==> src/rtl/dma_bus_if.sv <==
// dma_bus_if: bus bundle between the CPU, the DMA block-copy arbiter and the memory port
//   cpu_*  CPU bus cycle (address, strobe 1=read, write data) and the halt that freezes it
//   dma_*  start request, source page, destination, busy and done status
//   mem_*  memory port (address, strobe 1=read, write data) and its same-cycle read data
// Modport master belongs to the arbiter; modport slave is the surrounding system.
interface dma_bus_if;
  logic [15:0] cpu_address;
  logic        cpu_read_write;
  logic [7:0]  cpu_data_write;
  logic        cpu_halt;
  logic        dma_start;
  logic [7:0]  dma_page;
  logic [15:0] dma_dest;
  logic        dma_busy;
  logic        dma_done;
  logic [7:0]  mem_data_read;
  logic [15:0] mem_address;
  logic        mem_read_write;
  logic [7:0]  mem_data_write;
  modport master (
    input  cpu_address, cpu_read_write, cpu_data_write,
    input  dma_start, dma_page, dma_dest,
    input  mem_data_read,
    output cpu_halt, dma_busy, dma_done,
    output mem_address, mem_read_write, mem_data_write
  );
  modport slave (
    output cpu_address, cpu_read_write, cpu_data_write,
    output dma_start, dma_page, dma_dest,
    output mem_data_read,
    input  cpu_halt, dma_busy, dma_done,
    input  mem_address, mem_read_write, mem_data_write
  );
endinterface

==> src/rtl/dma_bus_arbiter.sv <==
// dma_bus_arbiter: passes CPU bus cycles to memory, or halts the CPU and copies a page-aligned block
//   clk  rising-edge clock
//   rst  asynchronous active-low reset
//   bus  dma_bus_if.master: cpu_* in / cpu_halt out, dma_* request and status, mem_* port
// Parameters: BLOCK_LEN bytes per copy (1..256), DEST_INC 1 = destination advances per byte.
module dma_bus_arbiter #(
  parameter int BLOCK_LEN = 256,
  parameter bit DEST_INC  = 1'b0
) (
  input logic      clk,
  input logic      rst,
  dma_bus_if.master bus
);
  typedef enum logic [2:0] {IDLE, WAIT, READ, WRITE, DONE} state_t;
  localparam logic [7:0] LAST = 8'(BLOCK_LEN - 1);
  state_t      state, state_nx;
  logic [7:0]  page, idx, data;
  logic [15:0] dest;
  logic        done_q;
  always_ff @(posedge clk or negedge rst) begin
    if (!rst) begin
      state  <= IDLE;
      page   <= 8'h00;
      idx    <= 8'h00;
      data   <= 8'h00;
      dest   <= 16'h0000;
      done_q <= 1'b0;
    end else begin
      state  <= state_nx;
      done_q <= state == DONE;
      if (state == IDLE && bus.dma_start) begin
        page <= bus.dma_page;
        dest <= bus.dma_dest;
        idx  <= 8'h00;
      end
      if (state == READ) data <= bus.mem_data_read;
      if (state == WRITE) begin
        idx <= idx + 8'd1;
        if (DEST_INC) dest <= dest + 16'd1;
      end
    end
  end
  // WAIT lets an in-flight CPU write finish; the bus is taken only after a read cycle.
  always_comb begin
    state_nx = state;
    case (state)
      IDLE:    state_nx = bus.dma_start ? WAIT : IDLE;
      WAIT:    state_nx = bus.cpu_read_write ? READ : WAIT;
      READ:    state_nx = WRITE;
      WRITE:   state_nx = idx == LAST ? DONE : READ;
      DONE:    state_nx = IDLE;
      default: state_nx = IDLE;
    endcase
  end
  always_comb begin
    bus.mem_address    = state == READ ? {page, idx} : state == WRITE ? dest : bus.cpu_address;
    bus.mem_read_write = state == READ ? 1'b1 : state == WRITE ? 1'b0 : bus.cpu_read_write;
    bus.mem_data_write = state == WRITE ? data : bus.cpu_data_write;
    bus.cpu_halt       = state != IDLE;
    bus.dma_busy       = state != IDLE;
    bus.dma_done       = done_q;
  end
endmodule
==> src/flat_wrapper.sv <==
// flat-port wrapper written by rule: the top's interface ports become plain ports
module dma_bus_arbiter_flat 
#(
  parameter int BLOCK_LEN = 256,
  parameter bit DEST_INC  = 1'b0
)
  (clk, rst, bus_cpu_address, bus_cpu_read_write, bus_cpu_data_write, bus_dma_start, bus_dma_page, bus_dma_dest, bus_mem_data_read, bus_cpu_halt, bus_dma_busy, bus_dma_done, bus_mem_address, bus_mem_read_write, bus_mem_data_write);
  dma_bus_if bus_i ();
  input logic clk;
  input logic rst;
  input wire logic [$bits(bus_i.cpu_address)-1:0] bus_cpu_address;
  input wire logic [$bits(bus_i.cpu_read_write)-1:0] bus_cpu_read_write;
  input wire logic [$bits(bus_i.cpu_data_write)-1:0] bus_cpu_data_write;
  input wire logic [$bits(bus_i.dma_start)-1:0] bus_dma_start;
  input wire logic [$bits(bus_i.dma_page)-1:0] bus_dma_page;
  input wire logic [$bits(bus_i.dma_dest)-1:0] bus_dma_dest;
  input wire logic [$bits(bus_i.mem_data_read)-1:0] bus_mem_data_read;
  output wire logic [$bits(bus_i.cpu_halt)-1:0] bus_cpu_halt;
  output wire logic [$bits(bus_i.dma_busy)-1:0] bus_dma_busy;
  output wire logic [$bits(bus_i.dma_done)-1:0] bus_dma_done;
  output wire logic [$bits(bus_i.mem_address)-1:0] bus_mem_address;
  output wire logic [$bits(bus_i.mem_read_write)-1:0] bus_mem_read_write;
  output wire logic [$bits(bus_i.mem_data_write)-1:0] bus_mem_data_write;
  assign bus_i.cpu_address = bus_cpu_address;
  assign bus_i.cpu_read_write = bus_cpu_read_write;
  assign bus_i.cpu_data_write = bus_cpu_data_write;
  assign bus_i.dma_start = bus_dma_start;
  assign bus_i.dma_page = bus_dma_page;
  assign bus_i.dma_dest = bus_dma_dest;
  assign bus_i.mem_data_read = bus_mem_data_read;
  assign bus_cpu_halt = bus_i.cpu_halt;
  assign bus_dma_busy = bus_i.dma_busy;
  assign bus_dma_done = bus_i.dma_done;
  assign bus_mem_address = bus_i.mem_address;
  assign bus_mem_read_write = bus_i.mem_read_write;
  assign bus_mem_data_write = bus_i.mem_data_write;
  dma_bus_arbiter #(.BLOCK_LEN(BLOCK_LEN), .DEST_INC(DEST_INC)) u_core (.clk(clk), .rst(rst), .bus(bus_i));
endmodule
==> config.mk <==
export PLATFORM = ihp-sg13g2
export DESIGN_NAME = dma_bus_arbiter_flat
export DESIGN_NICKNAME = d
export VERILOG_FILES = /design/src/rtl/dma_bus_if.sv /design/src/rtl/dma_bus_arbiter.sv /design/src/flat_wrapper.sv
export SDC_FILE = /design/constraint.sdc
export NUM_CORES = 1
export LEC_CHECK = 0
export ABC_AREA = 1
export BUFFER_PORTS_ARGS = -buffer_cell sg13g2_buf_2
export CAP_MARGIN = 25
export CORE_MARGIN = 22
export CORE_UTILIZATION = 46
export CTS_CLUSTER_SIZE = 8
export DETAILED_ROUTE_END_ITERATION = 8
export PLACE_DENSITY = 0.78
export SETUP_SLACK_MARGIN = 0.5
export SLEW_MARGIN = 0
export SYNTH_ARGS = -nofsm -noshare
export SYNTH_HDL_FRONTEND = slang
export SYNTH_SLANG_ARGS = --single-unit
export TNS_END_PERCENT = 5
==> constraint.sdc <==
create_clock -name clk -period 0.85 [get_ports clk]
set_input_delay 0.17 -clock clk [delete_from_list [all_inputs] [get_ports clk]]
set_output_delay 0.17 -clock clk [all_outputs]
set_load 0.005 [all_outputs]
==> results of run 1 <==
[cells in the mapped netlist]
library cell | n | area share [%]
sg13g2_buf_2 | 2 | 0.45
sg13g2_inv_1 | 11 | 1.5
sg13g2_nor2_2 | 2 | 0.54
sg13g2_nand2_1 | 60 | 11
sg13g2_buf_4 | 2 | 0.72
sg13g2_a21oi_1 | 2 | 0.45
sg13g2_nand3b_1 | 1 | 0.31
sg13g2_nor2_1 | 5 | 0.90
sg13g2_nand3_1 | 26 | 5.8
sg13g2_nor3_1 | 1 | 0.22
sg13g2_o21ai_1 | 6 | 1.3
sg13g2_buf_1 | 2 | 0.36
sg13g2_nor3_2 | 1 | 0.40
sg13g2_dfrbpq_1 | 44 | 53
sg13g2_nand2b_1 | 1 | 0.22
sg13g2_mux2_1 | 40 | 18
sg13g2_nor2b_1 | 2 | 0.45
sg13g2_nand4_1 | 3 | 0.81
sg13g2_buf_8 | 5 | 2.9
sg13g2_inv_2 | 3 | 0.54
[report_power, final]
part | total, mW | internal, mW | switching, mW
Sequential | 4.37 | 4.04 | 0.333
Combinational | 3.46 | 2.05 | 1.41
Clock | 0.861 | 0.403 | 0.458
[repair_timing]
item	CTS	global route
cloned	0	0
setup buffers	5	1
gates resized for setup	28	8
endpoints found under the setup margin	101	72
pin swaps	7	3
[final cells by class]
class	instances	area (um^2)	area share [%]
clock buffer	9	130.6	2.355
clock inverter	4	21.77	0.3925
inverter	14	96.16	1.734
multi-input combinational	150	1669	30.09
sequential	44	2161	38.96
timing repair buffer	133	1468	26.46
[sequential cells by signal (all words and copies together), names as in the netlist]
| signal | flops |
|---|---|
| u_core.idx | 8 |
| u_core.page | 8 |
| u_core.dest | 16 |
| u_core.bus.dma_done | 1 |
| u_core.data | 8 |
| u_core.state | 3 |
[cell families (layout without fill, tap and decap cells)]
logic type / count (synthesis) / after routing / synth area share, %
buffers and inverters: 25 / 160 / 6.463
multiplexers: 40 / 40 / 17.95
AND/OR/NAND/NOR: 102 / 102 / 20.47
flip-flops: 44 / 44 / 53.32
AO/OA/AOI/OAI: 8 / 8 / 1.795
[routing by layer]
| metal | share of wire [%] | vias to the layer above |
|---|---|---|
| Metal1 | - | 1038 |
| Metal2 | 55 | 818 |
| Metal3 | 44 | 23 |
| Metal4 | 1.2 | 2 |
| Metal5 | 0.022 | - |
[per-stage QoR]
step | TNS [ps] | area, um^2 | hold slack (ps) | worst slack, ps | total power, mW
3_3_place_gp | -6344 | 5129 | 258.9 | -148.0 | 7.407
3_5_place_dp | -8602 | 5129 | 266.6 | -178.1 | 7.495
2_1_floorplan | -2183 | 4086 | 248.0 | -67.61 | 6.225
5_1_grt | -19780 | 5547 | 103.4 | -472.7 | 9.155
4_1_cts | -15600 | 5516 | 120.0 | -402.4 | 8.679
6_report | -15120 | 5547 | 124.3 | -385.0 | 8.687
[how the worst max path moves through the flow]
stage / start / end / slack [ps] / depth (start not counted)
after floorplan: u_core.state[1] / bus_mem_address[10] / -70 / 7
after global placement: u_core.state[1] / u_core.dest[12] / -150 / 6
after detailed placement: u_core.state[1] / bus_mem_address[11] / -180 / 9
after CTS: u_core.state[1] / bus_mem_data_write[4] / -400 / 7
after global routing: u_core.state[1] / bus_mem_address[12] / -470 / 9
final: u_core.state[1] / bus_mem_data_write[4] / -380 / 7
[critical path, stage by stage (launching register included)]
cell and delay, ps:
sg13g2_dfrbpq_2 210, sg13g2_inv_4 30, sg13g2_nor2_2 70, sg13g2_inv_4 40, sg13g2_nor2_2 120, sg13g2_buf_2 130
sg13g2_mux2_1 160, sg13g2_buf_2 80
==> run summary, run 1 <==
=====================================================================================
Endpoint of the worst-slack reg-to-reg timing path ..................... u_core.dest[11]
Clock network latency to the later pin of the worst-skew pair ..........       230 ps
Clock H-tree levels ....................................................            3
Number of failing hold endpoints at the final stage ....................            0
Final setup violating endpoints ........................................           70
Number of buffers inserted for hold repair after clock tree synthesis ..            0
Net count after synthesis ..............................................          279
Count of input and output buffers ......................................           87
Total DRC errors in the routed layout ..................................            0
Post-layout min period .................................................      1235 ps
Critical path capture point type ....................................... primary output
Largest clock skew in the final design .................................     2.544 ps
Clock tree from TritonCTS ..............................................        built
Synthesis-to-finish area growth ........................................       37.21%
Distinct cell type count after synthesis ...............................           20
Sequential share of the synthesized area ...............................       53.32%
Non-filler cells in the finished layout ................................          354
Element type at the critical path start ................................         flop
Wire length per cell ...................................................     25.50 um
GRT Max-Usage Layer ....................................................       Metal2
Clock buffer count from CTS ............................................            9
Clk root buf ........................................................... sg13g2_buf_4
Number of register bits inferred by synthesis ..........................           44
Share of post-route cells with drive strength above 1 ..................       41.24%
Detailed-routed wire length on Metal3 ..................................      3984 um
Synthesized instance count .............................................          219
Wire length of the first global-routing pass ...........................     13790 um
Pre-antenna DRT Iters ..................................................            4
GR Util All Layers .....................................................       6.604%
Tap cell count .........................................................            0
Core area ..............................................................    8491 um^2
Static power due to leakage ............................................     226.5 nW
First-iteration detailed-routing DRC count .............................           82
Peak clock frequency supported by timing ...............................    809.7 MHz
Weighted congestion at the end of routability-driven global placement ..       0.5576
Maximum count of clock buffers along a single path .....................            2
Synth Warn # ...........................................................            1
Maximum fanout count along the critical path ...........................            4
Placed Cells incl. Taps ................................................          335
Length in cells of the worst reg-to-reg path ...........................            7
Flop2flop setup slack ..................................................      -170 ps
Metal4 layer usage reported by global route ............................           0%
Starting Density .......................................................       47.61%
Number of clock sinks seen by CTS ......................................           44
RSZ-0062 raised after global routing ...................................         true
Class of the most critical hold timing path ............................ input pin to asynchronous set/reset pin
Number of antenna violations at the first check in global routing ......            0
Wire length on Metal2 ..................................................      4934 um
Routed vias ............................................................         1881
Pins over their fanout limit ...........................................            0
Slew of the pin with the lowest slew margin ............................     185.0 ps
Average vias per placed instance .......................................        5.314
Final antenna diode count ..............................................            0
Final cycle utilization of the critical path ...........................       145.3%
Clock-pin slew on the worst setup and hold paths .......................        40 ps
Cell area after synthesis ..............................................    4042 um^2
Worst EP required ......................................................       680 ps
Count of filler cells inserted in the layout ...........................          435
Status ................................................................. finished with violations
Highest-count cells in the layout ignoring fill and taps ............... 96 x sg13g2_buf_2, 51 x sg13g2_nand2_1, 41 x sg13g2_dfrbpq_1
Violations in the final reports ........................................ setup timing
Most frequent standard cell in the layout excluding fill and tap cells . sg13g2_buf_2
Number of placement rows ...............................................           24
Final Slew Violations ..................................................            0
Antenna Violating Nets Remaining .......................................            0
Height of the die ......................................................     137.7 um
Post-route core utilization ............................................       65.32%
Width of the die .......................................................     137.7 um
Global-route congestion overflow total .................................            0
Power per unit of standard cell area ................................... 1566 nW/um^2
Vias in the first global route .........................................         2059
Metal4 wire length .....................................................       106 um
Die ar. ................................................................   18970 um^2
Metal2 usage ...........................................................       17.04%
Slew HR ................................................................       92.62%
Final HPWL from detailed placement .....................................      7303 um
Post-layout worst setup margin .........................................    -385.0 ps
Critical path class .................................................... flop to primary output
Mean Syn Cell Area .....................................................   18.46 um^2
Pin count of the biggest net entering global routing ...................            9
I/O pin total ..........................................................           88
Endpoint arrival time on the critical path .............................      1060 ps
Reported max-cap violation count .......................................            0
Nets ...................................................................          412
Sum of routed wire length over all layers ..............................      9028 um
Peak supply drop .......................................................     13.37 mV
GR Metal3 Demand/Resource ..............................................       10.23%
Worst reg2reg startpoint ............................................... u_core.state[1]
=====================================================================================
Note: power is estimated with default switching activity, not from simulation.
==> inputs of run 2 (changes only) <==
--- a/config.mk
+++ b/config.mk
@@ -5,14 +5,14 @@
 export SDC_FILE = /design/constraint.sdc
 export NUM_CORES = 1
 export LEC_CHECK = 0
-export ABC_AREA = 1
 export BUFFER_PORTS_ARGS = -buffer_cell sg13g2_buf_2
 export CAP_MARGIN = 25
+export CORE_ASPECT_RATIO = 0.7
 export CORE_MARGIN = 22
 export CORE_UTILIZATION = 46
 export CTS_CLUSTER_SIZE = 8
 export DETAILED_ROUTE_END_ITERATION = 8
-export PLACE_DENSITY = 0.78
+export PLACE_DENSITY = 0.77
 export SETUP_SLACK_MARGIN = 0.5
 export SLEW_MARGIN = 0
 export SYNTH_ARGS = -nofsm -noshare
==> run 2 against run 1 <==
Effect of this change: the run still ends with setup timing unresolved; clock skew increased by 4.6 ps; synthesized area increased by 3.2%; register-to-register slack got worse by 90 ps; critical endpoint is now bus_mem_address[2]; highest routed layer is now Metal4.
==> run summary, run 2 <==
=====================================================================================
Status ................................................................. finished with violations
Violations in the final reports ........................................ setup timing
Worst EP required ......................................................       680 ps   about the same
Nets ...................................................................          419   +1.7%
Total net switching power ..............................................     1.909 mW   -13%
Global-route congestion overflow total .................................            0   unchanged
Final cycle utilization of the critical path ...........................       137.8%   -7.5 points
Number of antenna violations at the first check in global routing ......            0   unchanged
Largest clock skew in the final design .................................     7.162 ps   +4.618 ps
Peak clock frequency supported by timing ...............................    853.9 MHz   +5.5%
Die ar. ................................................................   19520 um^2   +2.9%
RSZ-0062 raised after global routing ...................................         true
Sequential group share of total power ..................................        52.0%   +1.7 points
Slowest cell on the critical path ...................................... sg13g2_dfrbpq_2
Power per unit of standard cell area ................................... 1340 nW/um^2   -14%
Tap cell count .........................................................            0   unchanged
Critical path capture point type ....................................... primary output
Highest-count cells in the layout ignoring fill and taps ............... 93 x sg13g2_buf_2, 42 x sg13g2_mux2_1, 40 x sg13g2_dfrbpq_1
Pins over their fanout limit ...........................................            0   unchanged
Top cell type's share of synthesized area ..............................       51.65%   -1.7 points
Leading post-synthesis cells by cell area .............................. sg13g2_dfrbpq_1 52%, sg13g2_mux2_1 18%, sg13g2_a21oi_1 8.3%, sg13g2_and2_1 4.3%, sg13g2_nor2_1 3.7%
Synth top cells by count ............................................... 44 x sg13g2_dfrbpq_1, 42 x sg13g2_mux2_1, 38 x sg13g2_a21oi_1
Mean Syn Cell Area .....................................................   18.80 um^2   +1.8%
Number of clock sinks seen by CTS ......................................           44   unchanged
Most common cell in the netlist ........................................ sg13g2_dfrbpq_1
Critical path class .................................................... flop to primary output
Dominant delay contributor by cell family on the critical path ......... buffers and inverters
Average vias per placed instance .......................................        5.440   +2.4%
Register with the most flip-flops ......................................  u_core.dest
Width of the die .......................................................     157.8 um   +15%
Biggest area consumer among synthesized cells .......................... sg13g2_dfrbpq_1
Element type at the critical path start ................................         flop
Pre-antenna DRT Iters ..................................................            4   unchanged
Final antenna diode count ..............................................            0   unchanged
Cell Area, Placed ......................................................    5255 um^2   +2.4%
Final Slew Violations ..................................................            0   unchanged
Total power consumption of the routed design ...........................     7.807 mW   -10%
Switch share ...........................................................       24.46%   -0.87 points
Clock network latency to the later pin of the worst-skew pair ..........       240 ps   about the same
Maximum count of clock buffers along a single path .....................            2   unchanged
Cell-by-cell trace of the critical path ................................ nor2b_2, buf_2, buf_8, nor2_1, a21oi_1, buf_2
Synthesized instance count .............................................          222   +1.4%
Share of power burned in the clock network .............................        11.8%   +1.9 points
Cell area after synthesis ..............................................    4173 um^2   +3.2%
Post-layout min period .................................................      1171 ps   -63.89 ps
Share of post-route cells with drive strength above 1 ..................       43.68%   +2.4 points
I/O pin total ..........................................................           88   unchanged
Count of input and output buffers ......................................           87   unchanged
Sum of routed wire length over all layers ..............................      9629 um   +6.7%
Clock buffer count from CTS ............................................            9   unchanged
Setup Total Neg Slack ..................................................    -12870 ps   +2256 ps
Metal4 layer usage reported by global route ............................           0%   unchanged
Slew of the pin with the lowest slew margin ............................     132.7 ps   -52.32 ps
Clock tree from TritonCTS ..............................................        built
Post-route cell area ...................................................    5828 um^2   +5.1%
Number of placement rows ...............................................           20   -17%
Post-route core utilization ............................................       67.76%   +2.4 points
Number of buffer and inverter stages on the critical path ..............            3   -1
Height of the die ......................................................     123.7 um   -10%
GRT Max-Usage Layer ....................................................       Metal2
Antenna Violating Nets Remaining .......................................            0   unchanged
Vias in the first global route .........................................         2169   +5.3%
Reported max-cap violation count .......................................            0   unchanged
Number of register bits inferred by synthesis ..........................           44   unchanged
Metal2 usage ...........................................................       14.35%   -2.7 points
Starting Density .......................................................       48.52%   +0.92 points
Class of the most critical hold timing path ............................ input pin to asynchronous set/reset pin
Portion of total power attributed to combinational logic ...............        36.2%   -3.6 points
Sequential share of the synthesized area ...............................       51.65%   -1.7 points
Static power due to leakage ............................................     220.6 nW   -2.6%
Ys flop type ........................................................... sg13g2_dfrbpq_1
Synthesis-to-finish area growth ........................................       39.65%
Slew HR ................................................................       94.71%   +2.1 points
Distinct cell type count after synthesis ...............................           25   +25%
Most frequent standard cell in the layout excluding fill and tap cells . sg13g2_buf_2
WHS ....................................................................     105.3 ps   -19.05 ps
Net count after synthesis ..............................................          282   +1.1%
Core area ..............................................................    8600 um^2   +1.3%
Final HPWL from detailed placement .....................................      7685 um   +5.2%
Routed vias ............................................................         1980   +5.3%
Final setup violating endpoints ........................................           68   -2.9%
P_int ..................................................................     5.897 mW   -9.1%
GR Metal3 Demand/Resource ..............................................       12.16%   +1.9 points
GR Util All Layers .....................................................       6.586%   -0.018 points
Number of failing hold endpoints at the final stage ....................            0   unchanged
Synth Warn # ...........................................................            1   unchanged
Clk root buf ........................................................... sg13g2_buf_4
Weighted congestion at the end of routability-driven global placement ..       0.5790   +3.8%
Cell repeated most along the worst path ................................ sg13g2_buf_2
Clock-pin slew on the worst setup and hold paths .......................        50 ps   about the same
Wire length of the first global-routing pass ...........................     14160 um   +2.7%
Pin count of the biggest net entering global routing ...................            9   unchanged
First-iteration detailed-routing DRC count .............................           40   -51%
Endpoint arrival time on the critical path .............................      1000 ps   -60 ps
Post-layout worst setup margin .........................................    -321.1 ps   +63.89 ps
Maximum fanout count along the critical path ...........................            8   +4
Maximum single-stage delay on the critical path ........................       200 ps   about the same
Total DRC errors in the routed layout ..................................            0   unchanged
Peak supply drop .......................................................     12.39 mV   -7.3%
Clock H-tree levels ....................................................            3   unchanged
Largest register FFs ...................................................           16   unchanged
Wire length per cell ...................................................     26.45 um   +3.7%
=====================================================================================
## run 2: layer usage
metal / wire (um) / part of all wire (%)
Metal2: 4674 / 49
Metal5: 0 / 0
Metal3: 4852 / 50
Metal4: 102 / 1.1
## run 2: path summary, 6_finish.rpt
path,startpoint,to,slack [ps],cells past startpoint
setup / recovery,u_core.state[1],bus_mem_address[2],-320,6
hold / removal,rst,u_core.page[1],110,1
setup reg to reg,u_core.state[1],u_core.idx[7],-260,6
hold reg to reg,u_core.state[2],u_core.state[0],290,1
max in group asynchronous,rst,u_core.state[1],530,3
min in group clk,bus_mem_data_read[0],u_core.data[0],120,2
## run 2: power by group through the flow
stage	Sequential (mW)	Clock, mW	Combinational, mW
global placement	4.06	0	2.55
floorplan	3.99	0	1.57
CTS	4.06	0.943	2.82
finish	4.06	0.922	2.82
global route	4.12	1.01	3.06
detailed placement	4.08	0	2.62
## run 2: worst register-to-register path, delay by kind of cell, from the launching register on
kind                   cells  stage delay [ps]
AO/OA/AOI/OAI              1              140
buffers and inverters      2              230
flip-flops                 1              200
AND/OR/NAND/NOR            3              400
## run 2: per-stage QoR
stage	instances	setup WS, ps
after CTS	364	-325.6
after global routing	364	-390.2
after detailed placement	340	-120.9
final	364	-321.1
after floorplan	222	-44.70
after global placement	340	-91.25
## run 2: final cells by class
cell class / count / area [um^2]
inverters: 4 / 23.59
repair buffers: 143 / 1569
flip-flops and latches: 44 / 2163
fillers: 411 / 2772
clock buffers: 12 / 152.4
clock inverters: 4 / 21.77
multi-input cells: 157 / 1898
## run 2: what timing repair did
item	4_1_cts	5_1_grt
setup buffers	8	0
setup endpoints to repair	111	72
gates resized for setup	56	5
hold buffers	0	0
pin swaps	5	0
## run 2: kinds of logic after synthesis
family / count (synthesis) / synth area share, %
flip-flops: 44 / 51.65
multiplexers: 42 / 18.26
AO/OA/AOI/OAI: 51 / 11.30
AND/OR/NAND/NOR: 64 / 13.52
buffers and inverters: 21 / 5.261
